`config.mk`:
```
export PLATFORM = asap7
export DESIGN_NAME = rom_load_ctrl_flat
export DESIGN_NICKNAME = d
export VERILOG_FILES = /design/src/rtl/rom_load_ctrl_if.sv /design/src/rtl/rom_load_ctrl.sv /design/src/flat_wrapper.sv
export SDC_FILE = /design/constraint.sdc
export NUM_CORES = 1
export LEC_CHECK = 0
export BUFFER_PORTS_ARGS = -buffer_cell BUFx4_ASAP7_75t_R
export CORE_MARGIN = 1.5
export CORE_UTILIZATION = 30
export CORNER = BC
export DETAILED_ROUTE_END_ITERATION = 16
export MAX_ROUTING_LAYER = M5
export PLACE_DENSITY = 0.62
export SLEW_MARGIN = 15
export SYNTH_ARGS = -nofsm -noshare
export SYNTH_HDL_FRONTEND = slang
export SYNTH_SLANG_ARGS = --single-unit
```
`constraint.sdc`:
```
# times in ps, capacitances in fF
create_clock -name clk_sys -period 410 [get_ports clk_sys]
set_input_delay 82 -clock clk_sys [delete_from_list [all_inputs] [get_ports clk_sys]]
set_output_delay 82 -clock clk_sys [all_outputs]
set_load 0.5 [all_outputs]
```
`src/rtl/rom_load_ctrl_if.sv`:
```
// Download / ROM-write bus for the ROM load controller.
// master = download source, slave = controller.
interface rom_load_ctrl_if;
  logic        dl_active;
  logic        dl_wr;
  logic [24:0] dl_addr;
  logic [7:0]  dl_data;
  logic [15:0] wr_addr;
  logic [7:0]  wr_data;
  logic [3:0]  wr_en;

  modport master (
    output dl_active, dl_wr, dl_addr, dl_data,
    input  wr_addr, wr_data, wr_en
  );

  modport slave (
    input  dl_active, dl_wr, dl_addr, dl_data,
    output wr_addr, wr_data, wr_en
  );
endinterface

```
`src/rtl/rom_load_ctrl.sv`:
```
// ROM download controller: splits the image into four ROM regions,
// validates the download and stretches the core reset afterwards.
module rom_load_ctrl #(
  parameter logic [15:0] R1_BASE     = 16'h6000,
  parameter logic [15:0] R2_BASE     = 16'h7000,
  parameter logic [15:0] R3_BASE     = 16'h8000,
  parameter logic [15:0] R3_END      = 16'h805F,
  parameter int          HOLD_CYCLES = 1024
) (
  input  logic           clk_sys,
  input  logic           reset,
  rom_load_ctrl_if.slave bus,
  input  logic           user_reset,
  output logic           core_reset,
  output logic           load_ok,
  output logic           load_err
);

  typedef enum logic [1:0] {
    HOLD,
    RUN,
    LOAD
  } state_t;

  localparam logic [10:0] HOLD_LAST = 11'(HOLD_CYCLES - 1);
  localparam logic [16:0] IMG_SIZE  = 17'(R3_END) + 17'd1;

  state_t      state;
  state_t      state_nx;
  logic [10:0] hold_cnt;
  logic [10:0] hold_nx;
  logic [16:0] byte_cnt;
  logic [16:0] cnt_inc;
  logic        err_inc;

  logic [15:0] a16;
  logic        accept;
  logic        in_range;
  logic        valid;
  logic        bad;
  logic [3:0]  hit;
  logic [15:0] base;

  assign a16      = bus.dl_addr[15:0];
  assign accept   = (state == LOAD) && bus.dl_wr;
  assign in_range = (bus.dl_addr[24:16] == 9'd0) && (a16 <= R3_END);
  assign valid    = accept && in_range;
  assign bad      = accept && !in_range;

  // Region select: highest base not above the address.
  always_comb begin
    hit  = 4'b0001;
    base = 16'h0000;
    if (a16 >= R3_BASE) begin
      hit  = 4'b1000;
      base = R3_BASE;
    end else if (a16 >= R2_BASE) begin
      hit  = 4'b0100;
      base = R2_BASE;
    end else if (a16 >= R1_BASE) begin
      hit  = 4'b0010;
      base = R1_BASE;
    end
  end

  // Counter/flag values including this cycle's write, so a write
  // coinciding with the dl_active fall is still counted.
  always_comb begin
    cnt_inc = byte_cnt;
    if (valid && byte_cnt != 17'h1FFFF)
      cnt_inc = byte_cnt + 17'd1;
    err_inc = load_err | bad;
  end

  // Next-state and hold-counter logic.
  always_comb begin
    state_nx = state;
    hold_nx  = hold_cnt;
    case (state)
      HOLD: begin
        if (bus.dl_active)
          state_nx = LOAD;
        else if (user_reset)
          hold_nx = 11'd0;
        else if (hold_cnt == HOLD_LAST)
          state_nx = RUN;
        else
          hold_nx = hold_cnt + 11'd1;
      end
      RUN: begin
        if (bus.dl_active) begin
          state_nx = LOAD;
        end else if (user_reset) begin
          state_nx = HOLD;
          hold_nx  = 11'd0;
        end
      end
      LOAD: begin
        if (!bus.dl_active) begin
          state_nx = HOLD;
          hold_nx  = 11'd0;
        end
      end
      default: begin
        state_nx = HOLD;
        hold_nx  = 11'd0;
      end
    endcase
  end

  // State and hold counter registers.
  always_ff @(posedge clk_sys or posedge reset) begin
    if (reset) begin
      state    <= HOLD;
      hold_cnt <= 11'd0;
    end else begin
      state    <= state_nx;
      hold_cnt <= hold_nx;
    end
  end

  // Download bookkeeping: byte count, error flag, completion flag.
  always_ff @(posedge clk_sys or posedge reset) begin
    if (reset) begin
      byte_cnt <= 17'd0;
      load_ok  <= 1'b0;
      load_err <= 1'b0;
    end else if (state != LOAD && state_nx == LOAD) begin
      byte_cnt <= 17'd0;
      load_ok  <= 1'b0;
      load_err <= 1'b0;
    end else if (state == LOAD) begin
      byte_cnt <= cnt_inc;
      load_err <= err_inc;
      if (!bus.dl_active)
        load_ok <= (cnt_inc == IMG_SIZE) && !err_inc;
    end
  end

  // Registered ROM write port, one-cycle enable per valid byte.
  always_ff @(posedge clk_sys or posedge reset) begin
    if (reset) begin
      bus.wr_en   <= 4'b0000;
      bus.wr_addr <= 16'h0000;
      bus.wr_data <= 8'h00;
    end else begin
      bus.wr_en <= valid ? hit : 4'b0000;
      if (valid) begin
        bus.wr_addr <= a16 - base;
        bus.wr_data <= bus.dl_data;
      end
    end
  end

  assign core_reset = (state != RUN);

endmodule
```
`src/flat_wrapper.sv`:
```
// flat-port wrapper written by rule: the top's interface ports become plain ports
module rom_load_ctrl_flat 
#(
  parameter logic [15:0] R1_BASE     = 16'h6000,
  parameter logic [15:0] R2_BASE     = 16'h7000,
  parameter logic [15:0] R3_BASE     = 16'h8000,
  parameter logic [15:0] R3_END      = 16'h805F,
  parameter int          HOLD_CYCLES = 1024
)
  (clk_sys, reset, user_reset, core_reset, load_ok, load_err, bus_dl_active, bus_dl_wr, bus_dl_addr, bus_dl_data, bus_wr_addr, bus_wr_data, bus_wr_en);
  rom_load_ctrl_if bus_i ();
  input  logic clk_sys;
  input  logic reset;
  input  logic user_reset;
  output logic core_reset;
  output logic load_ok;
  output logic load_err;
  input wire logic [$bits(bus_i.dl_active)-1:0] bus_dl_active;
  input wire logic [$bits(bus_i.dl_wr)-1:0] bus_dl_wr;
  input wire logic [$bits(bus_i.dl_addr)-1:0] bus_dl_addr;
  input wire logic [$bits(bus_i.dl_data)-1:0] bus_dl_data;
  output wire logic [$bits(bus_i.wr_addr)-1:0] bus_wr_addr;
  output wire logic [$bits(bus_i.wr_data)-1:0] bus_wr_data;
  output wire logic [$bits(bus_i.wr_en)-1:0] bus_wr_en;
  assign bus_i.dl_active = bus_dl_active;
  assign bus_i.dl_wr = bus_dl_wr;
  assign bus_i.dl_addr = bus_dl_addr;
  assign bus_i.dl_data = bus_dl_data;
  assign bus_wr_addr = bus_i.wr_addr;
  assign bus_wr_data = bus_i.wr_data;
  assign bus_wr_en = bus_i.wr_en;
  rom_load_ctrl #(.R1_BASE(R1_BASE), .R2_BASE(R2_BASE), .R3_BASE(R3_BASE), .R3_END(R3_END), .HOLD_CYCLES(HOLD_CYCLES)) u_core (.clk_sys(clk_sys), .reset(reset), .bus(bus_i), .user_reset(user_reset), .core_reset(core_reset), .load_ok(load_ok), .load_err(load_err));
endmodule
```
* Word-level counts from Yosys, hierarchy flattened
Index checks and enable logic that the tools add are counted.
** Cells by class
- Add/sub/neg operators :: 3
- Muxes and demuxes :: 29
- $lt $le $gt $ge :: 4
- Equal/unequal tests :: 14
- Reduce and logical (&&, ||, !) cells :: 14
- Bitwise gates (word level) :: 1
** Operators by type and width (number)
- 2-to-1 mux 11 bit :: 6
- 2-to-1 mux 17 bit :: 3
- case mux 11 bit (3 select lines) :: 1
- >= comparator 16 x 15 -> 1 bit (second input constant) :: 2
- 2-to-1 mux 16 bit :: 2
- adder 17 x 1 -> 17 bit (second input constant) :: 1
- == test 17 x 16 -> 1 bit (second input constant) :: 1
- != test 17 bit (second input constant) :: 1
- >= comparator 16 bit (second input constant) :: 1
- less-or-equal comparator 16 bit (second input constant) :: 1
- subtractor 16 bit :: 1
- 2-to-1 mux 15 bit :: 1
- 2-to-1 mux 2 bit :: 7
- 2-to-1 mux 4 bit :: 3
- adder 11 x 1 -> 11 bit (second input constant) :: 1
- == test 11 x 10 -> 1 bit (second input constant) :: 1
- != test 2 bit (second input constant) :: 5
- logical NOT 9 bit :: 1
- logical AND 1 bit :: 7
- case mux 2 bit (3 select lines) :: 1
- 2-to-1 mux 1 bit :: 5
- AND reduction 5 bit :: 1
- == test 2 bit (second input constant) :: 2
- != test 2 x 1 -> 1 bit (second input constant) :: 2
- 7 further kinds :: 8
** Storage, ports and cells
- Register bits :: 60
- Word-level logic and storage cells :: 73
- Output and inout bits :: 31
- Input bits :: 38

* Logic depth before layout (Yosys ltp)
Gate-level depths: netlist of run 1.
- Depth after elaboration :: 10
- Depth in mapped cells :: 10

* Least setup slack after synthesis of run 1
OpenSTA, ideal clock, no wires.
- Path type :: in2reg
- From :: input bus_dl_addr[18]
- To :: register u_core.load_ok
- Slack :: 113.9 ps
- Cell stages on the path :: 8
- Arrival time :: 281.4 ps
- Path buffers :: 1
- Path through :: OR4x1 OR4x1 OR3x1 BUFx6f OR4x1 XNOR2x2 AND5x1 AO31x2
** On the way
- Cells in the longest elaborated chain, start to end :: 10
- Elaborated cells between the ends (all ways) :: 14
- Those cells by class :: eq/ne: 1; mux: 4; bitwise: 1; reduce/logical: 8
** Ends and longest elaborated chain
- start, declared :: line flat_wrapper.sv:20 : input wire logic [$bits(bus_i.dl_addr)-1:0] bus_dl_addr;
- logical NOT 9 bit * :: line rom_load_ctrl.sv:46 : assign in_range = (bus.dl_addr[24:16] == 9'd0) && (a16 <= R3_END);
- logical AND 1 bit * :: line rom_load_ctrl.sv:46
- logical AND 1 bit / logical NOT 1 bit (equally long branches) :: line rom_load_ctrl.sv:47, rom_load_ctrl.sv:48
- logical AND 1 bit, on equally long branches :: line rom_load_ctrl.sv:70, rom_load_ctrl.sv:48
- 2-to-1 mux 17 bit / OR 1 bit (equally long branches) :: line rom_load_ctrl.sv:70, rom_load_ctrl.sv:72
- == test 17 x 16 -> 1 bit / logical NOT 1 bit (equally long branches) :: line rom_load_ctrl.sv:136 : load_ok <= (cnt_inc == IMG_SIZE) && !err_inc;
- logical AND 1 bit * :: line rom_load_ctrl.sv:136
- 2-to-1 mux 1 bit * :: line rom_load_ctrl.sv:135 : if (!bus.dl_active)
- 2-to-1 mux 1 bit * :: line rom_load_ctrl.sv:132 : end else if (state == LOAD) begin
- 2-to-1 mux 1 bit * :: line rom_load_ctrl.sv:128 : end else if (state != LOAD && state_nx == LOAD) begin
- end signal, assigned :: line rom_load_ctrl.sv:136
- end, declared :: line rom_load_ctrl.sv:15 : output logic load_ok,
Every way passes the cells marked *; elsewhere a longest branch is shown, timed or not. The select of a mux whose other input is x is not followed.
A chain may end at the register's enable or synchronous reset.

* Worst setup path after layout of run 1
- From :: input bus_dl_addr[18]
- To :: register, netlist name u_core.bus.wr_data[4]
** On the way
- Cells in the longest elaborated chain, start to end :: 3
** Ends and longest elaborated chain
- logical NOT 9 bit :: line rom_load_ctrl.sv:46
- logical AND 1 bit :: line rom_load_ctrl.sv:46
- logical AND 1 bit :: line rom_load_ctrl.sv:47 : assign valid = accept && in_range;
Every way passes these cells.

==> results of run 1 <==
## cells in the mapped netlist, types with 2 or more instances
cell          n
AND2x2        7
AND3x1        5
AND4x1        4
AND5x1        2
AO21x1       22
AO221x1       2
AO22x1        2
AO32x1        2
AOI211x1      3
AOI21x1       2
BUFx2        12
BUFx6f        4
DFFASRHQNx1  59
INVx1        48
NAND2x1      43
NOR2x1        9
OA211x2       7
OA21x2       43
OAI21x1       6
OAI22x1       2
OR2x2        10
OR3x1        13
OR4x1        12
OR4x2         4
OR5x1         4
XNOR2x2       8
## final cells by class
type	instances	area, um^2	share of cell area [%]
clock inverter	3	0.233	0.377
tap	94	2.74	4.43
inverter	48	2.10	3.39
tie	60	2.62	4.24
multi-input combinational	222	23.3	37.6
sequential	59	22.4	36.1
timing repair buffer	69	7.01	11.3
clock buffer	13	1.57	2.54
## report_power, final
part / switching, mW / internal [mW] / total, mW
Combinational: 0.0271 / 0.0268 / 0.0539
Sequential: 0.00999 / 0.153 / 0.163
Clock: 0.0840 / 0.0972 / 0.181
Total: 0.121 / 0.277 / 0.398
## worst max path at each step
stage,end,slack [ps],cells past startpoint
after detailed placement,u_core.load_ok,81,8
final,u_core.bus.wr_data[4],125,7
after floorplan,u_core.load_ok,114,8
after global placement,u_core.load_ok,82,8
after CTS,u_core.load_ok,130,8
after global routing,u_core.load_ok,123,7
## sequential cells by signal, indices dropped and copies added (netlist names)
| signal | count |
|---|---|
| u_core.bus.wr_en | 4 |
| u_core.bus.wr_data | 8 |
| u_core.load_err | 1 |
| u_core.hold_cnt | 11 |
| u_core.bus.wr_addr | 15 |
| u_core.byte_cnt | 17 |
| u_core.load_ok | 1 |
| u_core.state | 2 |
## logic make-up (layout without fill, tap and decap cells)
kind of cell / count (synthesis) / in the layout / share of synthesized area [%]
buffers and inverters: 65 / 133 / 7.44
DFF: 59 / 59 / 45.3
AOI/OAI and AO/OA: 95 / 95 / 21.1
and+or+nand+nor: 119 / 119 / 23.5
other: 2 / 60 / 0.177
xor gates and xnor gates: 8 / 8 / 2.60
## worst max-delay path, cell delays in order
cell and delay [ps]:
BUFx4 16, OR4x1 29, OR4x1 31, OR3x1 46, BUFx3 39, NAND2x1 23, OA21x2 19
## per-stage QoR
stage	setup WS, ps	util [%]
2_1_floorplan	114	-
3_3_place_gp	82.0	37.0
3_5_place_dp	80.7	37.0
4_1_cts	130	38.1
5_1_grt	123	38.1
6_report	125	38.1
## placed cells by master (no fill, tap or decap), drive strengths merged, types with 3 or more instances in the layout
cell type   n
OA21       43
OR3        14
AND2        7
AND4        4
NOR2        9
NAND2      43
BUF        82
AND5        3
OR4        16
AND3        5
AOI211      3
OR5         4
DFFASRHQN  59
XNOR2       8
OR2        11
OA211       7
AO21       22
INV        51
OAI21       6
TIEHI      59
## routing by layer
layer	global-route usage, %	part of all wire (%)	vias up
M1	-	-	1367
M2	11.7	43	1969
M3	8.74	44	176
M4	2.08	8.3	46
M5	1.79	5.1	0
M6	-	0	0
M7	-	0	-
==> run_results.csv, run 1 <==
group,metric,value,unit
run_status,outcome,"finished clean",
finish,postLayoutCellArea,61.9,um^2
setup_path,cp-start-kind,"input pin",
setup_path,arrival,317,ps
power_and_ir_drop,finalPower,398,uW
die,start_util,30.4,%
die,die_x,15.8,um
die,boundaryPins,69,
die,fp.dieH,15.8,um
global_routing,grt_pass1_wl,1590,um
die,core_area,162,um^2
logic_synthesis,synth_flop_cell,"DFFASRHQNx1",
global_routing,grt_max_degree,60,
sta,finalSetupViolations,0,
sta,setup_tns,0,ps
power_and_ir_drop,p_leak,35.0,nW
sta,fin_crit_sh,69.5,%
logic_synthesis,synth_area_per_cell,0.142,um^2
logic_synthesis,synthCells,348,
logic_synthesis,yosys.area.top_type,"DFFASRHQNx1",
clock_network,cts_tree,"done",
logic_synthesis,synthDominantCellAreaShare,45.3,%
clock_network,path_clk_slew,15,ps
placed_design,hpwl,761,um
clock_network,cts_hold_buf,0,
setup_path,crit-reg2reg-launch,"u_core.byte_cnt[10]",
flow_run,cap_violations,0,
setup_path,critPathRequiredTime,442,ps
clock_network,numCtsBuffers,9,
finish,antennaDiodeCount,0,
die,num_rows,47,
clock_network,cts_sinks,59,
routing,wl_m3,441,um
logic_synthesis,synth_area,49.4,um^2
finish,layout.cells.non_filler,568,
clock_network,post-cts-setup-buffers,0,
placed_design,numPortBuffers,67,
sta,skew,2.91,ps
setup_path,worstSetupEndpointType,"flop",
sta,relSlewSlack,54.8,%
power_and_ir_drop,power_density,6430,mW/mm^2
logic_synthesis,async_reset_ff_share,100,%
routing,dr_wl_m4,84,um
clock_network,cts.path.max_buffers,2,
setup_path,path_class,"in -> reg",
global_routing,grt_pass1_vias,3313,
sta,fin_crit,285,ps
routing,via_count,3558,
logic_synthesis,synth_cell_types,39,
logic_synthesis,synth-seq-cells,59,
die,die-area,251,um^2
routing,drc,0,
placed_design,dpl_cell_area,60.1,um^2
hold_path,whs_path_depth,1,
global_routing,overflow,0,
power_and_ir_drop,ir_drop,1450,uV
clock_network,cts_root_buf,"BUFx4",
placed_design,dp.cells,552,
logic_synthesis,yosys_warnings,1,
routing,final_antenna_net_count,0,
finish,layout-drive-gt1-share,36.1,%
hold_path,min_path_type,"reg -> reg",
routing,drt_pass1_iterations,2,
sta,hold-worst-slack,38.8,ps
setup_path,worstReg2RegEnd,"u_core.load_ok",
finish,nets,507,
global_routing,track_usage,6.42,%
hold_path,min_from,"u_core.hold_cnt[8]",
setup_path,rrSetupSlack,131,ps
routing,routed_wl,1010,um
sta,max_slew.worst_pin.slew,145,ps
routing,routedWlPerCell,1.77,um
logic_synthesis,synth.area.top_cells,"DFFASRHQNx1, OA21x2, NAND2x1, INVx1, AO21x1",
sta,final-hold-violation-count,0,
routing,m2Wirelength,428,um
finish,fillCellCount,816,
sta,finalMaxSlewViolations,0,
setup_path,crit_path_max_fanout,43,
sta,fmax,3.51,GHz
routing,drt_iter0_drc,61,
hold_path,whs_endpoint,"u_core.hold_cnt[8]",
setup_path,r2r_cells,7,
logic_synthesis,ys_seq_area_share,45.3,%
finish,areaGrowthSynthToFinish,25.3,%
clock_network,clkLatencyLatePin,47,ps
sta,rsz0062_at_grt,"false",
setup_path,cp-startpoint,"bus_dl_addr[18]",
placed_design,gp_congestion,0.577,
clock_network,h-tree-depth,3,
routing,viasPerCell,6.26,
clock_network,ctsResizeCount,0,
Power figures use the tool's default switching activity.
==> run 2, diff against run 1 <==
--- a/config.mk
+++ b/config.mk
@@ -11,7 +11,7 @@
 export CORNER = BC
 export DETAILED_ROUTE_END_ITERATION = 16
 export MAX_ROUTING_LAYER = M5
-export PLACE_DENSITY = 0.62
+export PLACE_DENSITY = 0.64
 export SLEW_MARGIN = 15
 export SYNTH_ARGS = -nofsm -noshare
 export SYNTH_HDL_FRONTEND = slang
==> constraint.sdc (replaced) <==
# times in ps, capacitances in fF
create_clock -name clk_sys -period 250 [get_ports clk_sys]
set_input_delay 50 -clock clk_sys [delete_from_list [all_inputs] [get_ports clk_sys]]
set_output_delay 50 -clock clk_sys [all_outputs]
set_load 0.5 [all_outputs]
==> run 2 against run 1 <==
Setup slack lost 130 ps. Final area grew 8.1%. Combinational power grew 110%. Non-clock buffer count grew 53. Flip-flop and latch count is the same. Wire length grew 7.0%. Via count grew 5.8%. Clock skew grew 0.090 ps. The run now ends with negative setup slack unresolved. Sequential share of layout area shrank 2.7 points. Count of clock-buffer cells in the layout shrank 1. Global-route usage grew 0.49 points.
==> run_results.csv, run 2 (synthesis gave the netlist of run 1 again) <==
group,metric,value,unit
routing,drt_iter0_drc,85,
placed_design,hpwl,826,um
routing,routedWlPerCell,1.73,um
power_and_ir_drop,internal-power,474,uW
setup_path,critPathRequiredTime,285,ps
finish,layout-drive-gt1-share,42.6,%
sta,finalSetupViolations,1,
die,die_x,15.8,um
placed_design,numPortBuffers,67,
die,fp.dieH,15.8,um
power_and_ir_drop,p_leak,42.3,nW
run_status,outcome,"complete, but fails checks",
die,die-area,251,um^2
setup_path,crit_path_max_fanout,5,
finish,antennaDiodeCount,0,
setup_path,path_class,"reg -> reg",
sta,max_slew.worst_pin.slew,123,ps
clock_network,path_clk_slew,17,ps
sta,skew,3.00,ps
routing,final_antenna_net_count,0,
clock_network,cts.path.max_buffers,2,
setup_path,cp-endpoint,"u_core.load_ok",
power_and_ir_drop,power_density,10200,mW/mm^2
routing,highest_layer,"M5",
power_and_ir_drop,swShare,30.7,%
routing,viasPerCell,6.05,
routing,drt_pass1_iterations,4,
finish,layout_commonest_cell,"BUFx4",
hold_path,whs_path_depth,2,
global_routing,grt_max_degree,48,
sta,finalMaxSlewViolations,0,
finish,finalCoreUtilization,41.2,%
routing,wl_m3,504,um
power_and_ir_drop,p_sw,210,uW
sta,hold-worst-slack,20.3,ps
sta,final-hold-violation-count,0,
finish,largest_register_ff_count,17,
power_and_ir_drop,p_comb_share,16.8,%
sta,relSlewSlack,61.4,%
finish,most-common-layout-cells,"BUFx4, DFFASRHQNx1, TIEHIx1, BUFx3, INVx1",
routing,routed_wl,1080,um
setup_path,rrSetupSlack,-1,ps
clock_network,cts_sinks,59,
power_and_ir_drop,ir_drop,3220,uV
setup_path,r2r_cells,8,
clock_network,cts_root_buf,"BUFx4",
global_routing,track_usage,6.92,%
sta,rsz0062_at_grt,"true",
setup_path,arrival,286,ps
hold_path,min_path_type,"in -> reg",
clock_network,h-tree-depth,3,
clock_network,cts_tree,"done",
run_status,violations,"negative setup slack",
finish,areaGrowthSynthToFinish,35.6,%
setup_path,crit-reg2reg-launch,"u_core.byte_cnt[8]",
clock_network,clkLatencyLatePin,47,ps
finish,top_regs,"u_core.byte_cnt (17), u_core.bus.wr_addr (15), u_core.hold_cnt (11)",
routing,drc,0,
power_and_ir_drop,pwr-share-clk,45.8,%
finish,fillCellCount,836,
finish,nets,561,
sta,fin_crit,251,ps
die,num_rows,47,
die,boundaryPins,69,
sta,fin_crit_sh,100,%
placed_design,gp_congestion,0.586,
flow_run,cap_violations,0,
global_routing,grt_pass1_wl,1710,um
die,start_util,30.4,%
finish,regMostFlops,"u_core.byte_cnt",
setup_path,cp-startpoint,"u_core.byte_cnt[8]",
sta,fmax,3.98,GHz
routing,via_count,3766,
routing,dr_wl_m4,91,um
placed_design,dp.cells,599,
power_and_ir_drop,p_seq_share,37.4,%
finish,layout.cells.non_filler,622,
die,core_area,162,um^2
setup_path,worstSetupEndpointType,"flop",
global_routing,overflow,0,
setup_path,worstReg2RegEnd,"u_core.load_ok",
setup_path,cp-start-kind,"flop",
sta,setup_slack,-1.01,ps
clock_network,numCtsBuffers,9,
global_routing,grt_pass1_vias,3598,
routing,m2Wirelength,428,um
placed_design,place_ws,-35.1,ps
## run 2: area by class of cell
cell class | instances | area (um^2) | area share [%]
Clock buffer | 12 | 1.56 | 2.33
Clock inverter | 4 | 0.365 | 0.544
Inverter | 48 | 2.10 | 3.13
Multi-Input combinational cell | 223 | 23.5 | 35.1
Sequential cell | 59 | 22.4 | 33.4
Tap cell | 94 | 2.74 | 4.09
Tie cell | 60 | 2.62 | 3.92
Timing Repair Buffer | 122 | 11.7 | 17.5
## run 2: worst min path at each step
stage                       startpoint                     to
finish                  bus_dl_addr[0]  u_core.bus.wr_addr[0]
global placement    u_core.hold_cnt[8]     u_core.hold_cnt[8]
detailed placement  u_core.hold_cnt[8]     u_core.hold_cnt[8]
CTS                     bus_dl_addr[3]  u_core.bus.wr_addr[3]
floorplan           u_core.hold_cnt[8]     u_core.hold_cnt[8]
global route            bus_dl_addr[3]  u_core.bus.wr_addr[3]
## run 2: metal layers
layer | up-vias | GRT usage (%)
M7 | - | -
M6 | 0 | -
M5 | 0 | 1.95
M4 | 43 | 2.09
M3 | 189 | 10.4
M2 | 2057 | 11.5
M1 | 1477 | -
## run 2: repair_timing
action,CTS,global route
setup endpoints to repair,1,1
hold buffers,0,0
gates cloned,0,1
setup buffers,4,2
gates resized for setup,0,2
pin swaps,2,3
endpoints found under the hold margin,0,0
## run 2: power groups by stage
| stage | logic, mW | registers [mW] | clock network [mW] |
|---|---|---|---|
| final | 0.115 | 0.256 | 0.313 |
| after global routing | 0.120 | 0.256 | 0.332 |
| after CTS | 0.115 | 0.256 | 0.319 |
| after detailed placement | 0.114 | 0.263 | 0 |
| after global placement | 0.113 | 0.263 | 0 |
| after floorplan | 0.0669 | 0.267 | 0 |
## run 2: metrics by stage
step | instance area, um^2 | power [mW] | setup TNS, ps
6_report | 67.0 | 0.683 | -1.01
4_1_cts | 66.6 | 0.690 | 0
3_3_place_gp | 64.3 | 0.375 | -626
3_5_place_dp | 64.3 | 0.377 | -693
5_1_grt | 67.0 | 0.709 | -10.5
2_1_floorplan | 51.9 | 0.333 | -8.94
## run 2: critical path, stage by stage (launching register included)
cell and delay (ps):
DFFASRHQNx1 44, OR4x1 31, OR5x2 46, BUFx3 18, OA21x2 21, AND2x4 17
XNOR2x2 21, AND5x2 23, AO31x2 15
==> run 3, diff against run 2 <==
--- a/config.mk
+++ b/config.mk
@@ -5,7 +5,7 @@
 export SDC_FILE = /design/constraint.sdc
 export NUM_CORES = 1
 export LEC_CHECK = 0
-export BUFFER_PORTS_ARGS = -buffer_cell BUFx4_ASAP7_75t_R
+export BUFFER_PORTS_ARGS = -buffer_cell BUFx2_ASAP7_75t_R
 export CORE_MARGIN = 1.5
 export CORE_UTILIZATION = 30
 export CORNER = BC
==> run 3 against run 2 <==
The run now ends clean. Combinational power shrank 7%. Critical path depth decreased by 1. Clock skew rose by 0.26 ps. Total power fell by 2.5%. Clock power fell by 3%. Via count is 1.2% higher. Utilization down 1.3 points. Non-clock buffer count fell by 2. Critical endpoint unchanged.
==> run_results.csv, run 3 (synthesis gave the netlist of run 1 again) <==
group,metric,value,unit
finish,fillCellCount,829,
routing,drt_iter0_drc,70,
global_routing,grt_max_degree,48,
clock_network,numCtsBuffers,9,
clock_network,cts_sinks,59,
sta,relSlewSlack,62.7,%
sta,finalSetupViolations,0,
power_and_ir_drop,ir_drop,2290,uV
sta,rsz0062_at_grt,"true",
clock_network,h-tree-depth,3,
setup_path,path_buf_inv,0,
die,die_x,15.8,um
die,start_util,30.4,%
setup_path,cp-startpoint,"u_core.byte_cnt[8]",
global_routing,grt_pass1_vias,3606,
hold_path,min_path_type,"in -> reg",
finish,nets,559,
clock_network,cts_tree,"done",
routing,routedWlPerCell,1.77,um
placed_design,numPortBuffers,67,
global_routing,grt_pass1_wl,1730,um
sta,final-hold-violation-count,0,
sta,skew,3.26,ps
die,num_rows,47,
sta,finalMaxSlewViolations,0,
die,fp.dieH,15.8,um
routing,viasPerCell,6.15,
setup_path,crit_path_max_fanout,5,
finish,regMostFlops,"u_core.byte_cnt",
routing,drc,0,
setup_path,critical-path-max-stage-delay,46,ps
routing,wl_m3,496,um
global_routing,track_usage,7.03,%
clock_network,cts.path.max_buffers,2,
setup_path,critPathRequiredTime,284,ps
routing,drt_pass1_iterations,4,
setup_path,arrival,281,ps
placed_design,place_ws,-33.2,ps
sta,fin_crit_sh,98.6,%
die,core_area,162,um^2
finish,areaGrowthSynthToFinish,31.2,%
finish,layout-drive-gt1-share,42.4,%
setup_path,worst_path_max_delay_cell,"OR5x2",
finish,seqCellArea,22.4,um^2
finish,antennaDiodeCount,0,
finish,top_regs,"u_core.byte_cnt (17), u_core.bus.wr_addr (15), u_core.hold_cnt (11)",
clock_network,cts_hold_buf,0,
die,boundaryPins,69,
global_routing,overflow,0,
power_and_ir_drop,power_density,10300,mW/mm^2
flow_run,cap_violations,0,
power_and_ir_drop,p_leak,38.6,nW
setup_path,path_cells,"OR4x1 -> OR5x2 -> OA21x2 -> AND2x2 -> XNOR2x2 -> AND5x2 -> AO31x2",
sta,max_slew.worst_pin.slew,119,ps
sta,fin_crit,247,ps
die,die-area,251,um^2
finish,largest_register_ff_count,17,
routing,routed_wl,1100,um
setup_path,crit-reg2reg-launch,"u_core.byte_cnt[8]",
run_status,outcome,"finished clean",
clock_network,cts_root_buf,"BUFx4",
setup_path,cp-start-kind,"flop",
finish,most-common-layout-cells,"BUFx2, DFFASRHQNx1, TIEHIx1, BUFx3, INVx1",
setup_path,path_class,"reg -> reg",
routing,m2Wirelength,442,um
finish,multiInputGateArea,23.5,um^2
sta,fmax,4.06,GHz
placed_design,gp_congestion,0.584,
finish,layout_commonest_cell,"BUFx2",
hold_path,min_from,"bus_dl_addr[2]",
setup_path,path_delay_family,"simple AND/OR/NAND/NOR gates",
routing,dr_wl_m4,99,um
sta,setup_slack,3.47,ps
clock_network,path_clk_slew,17,ps
routing,final_antenna_net_count,0,
clock_network,clkLatencyLatePin,47,ps
routing,via_count,3811,
placed_design,hpwl,822,um
power_and_ir_drop,finalPower,666,uW
setup_path,worstSetupEndpointType,"flop",
## run 3: cell types whose count changed in the layout (fill, tap and decap cells not counted)
cell    delta
AND2x4     -1
BUFx6f     +2
BUFx8      -1
AND2x2     +1
BUFx4     -67
BUFx3      -4
BUFx2     +68
## run 3: path summary, 6_finish.rpt
| check | endpoint | slack (ps) | cells after the start |
|---|---|---|---|
| worst min-delay path | u_core.bus.wr_addr[2] | 15 | 2 |
| min in group asynchronous | u_core.bus.wr_addr[13] | 18 | 2 |
| max in group asynchronous | u_core.bus.wr_data[1] | 156 | 3 |
| worst max-delay path | u_core.load_ok | 3 | 7 |
| worst min register to register | u_core.hold_cnt[8] | 38 | 1 |
| worst max register to register | u_core.load_ok | 3 | 7 |
## run 3: timing repair
action	4_1_cts	5_1_grt
resized for setup	1	0
endpoints found under the setup margin	1	1
cloned	1	0
setup buffers	2	4
pin swaps	2	9
## run 3: worst register-to-register path, stage by stage (launching register included)
cell         delay, ps
DFFASRHQNx1         44
OR4x1               31
OR5x2               46
OA21x2              27
AND2x2              21
XNOR2x2             24
AND5x2              26
AO31x2              16
## run 3: power breakdown
part / switching [mW] / internal, mW
Clock: 0.149 / 0.155
Sequential: 0.00533 / 0.250
Combinational: 0.0588 / 0.0478
## run 3: area by class of cell
| type | count | share of cell area (%) |
|---|---|---|
| inverters | 48 | 3.24 |
| repair buffers | 120 | 15.0 |
| well taps | 94 | 4.23 |
| clock buffers | 12 | 2.25 |
| tie cells | 60 | 4.05 |
| multi-input cells | 223 | 36.2 |
| flip-flops and latches | 59 | 34.5 |
| clock inverters | 4 | 0.562 |
## run 3: through the flow
step / hold WS, ps / cells / setup TNS, ps / instance area [um^2] / util [%]
finish: 15.4 / 620 / 0 / 64.8 / 39.9
floorplan: 36.0 / 406 / -8.94 / 51.9 / -
global placement: 37.0 / 598 / -534 / 62.3 / 38.4
CTS: 14.1 / 617 / 0 / 64.5 / 39.7
global route: 11.4 / 620 / -1.71 / 64.8 / 39.9
detailed placement: 38.4 / 598 / -597 / 62.3 / 38.4
## run 3: metal layers
layer	GRT usage, %	part of all wire (%)	up-vias
M7	-	0	-
M1	-	-	1473
M4	2.17	9.0	48
M2	12.2	40	2100
M6	-	0	0
M5	2.20	5.2	0
M3	10.0	45	190
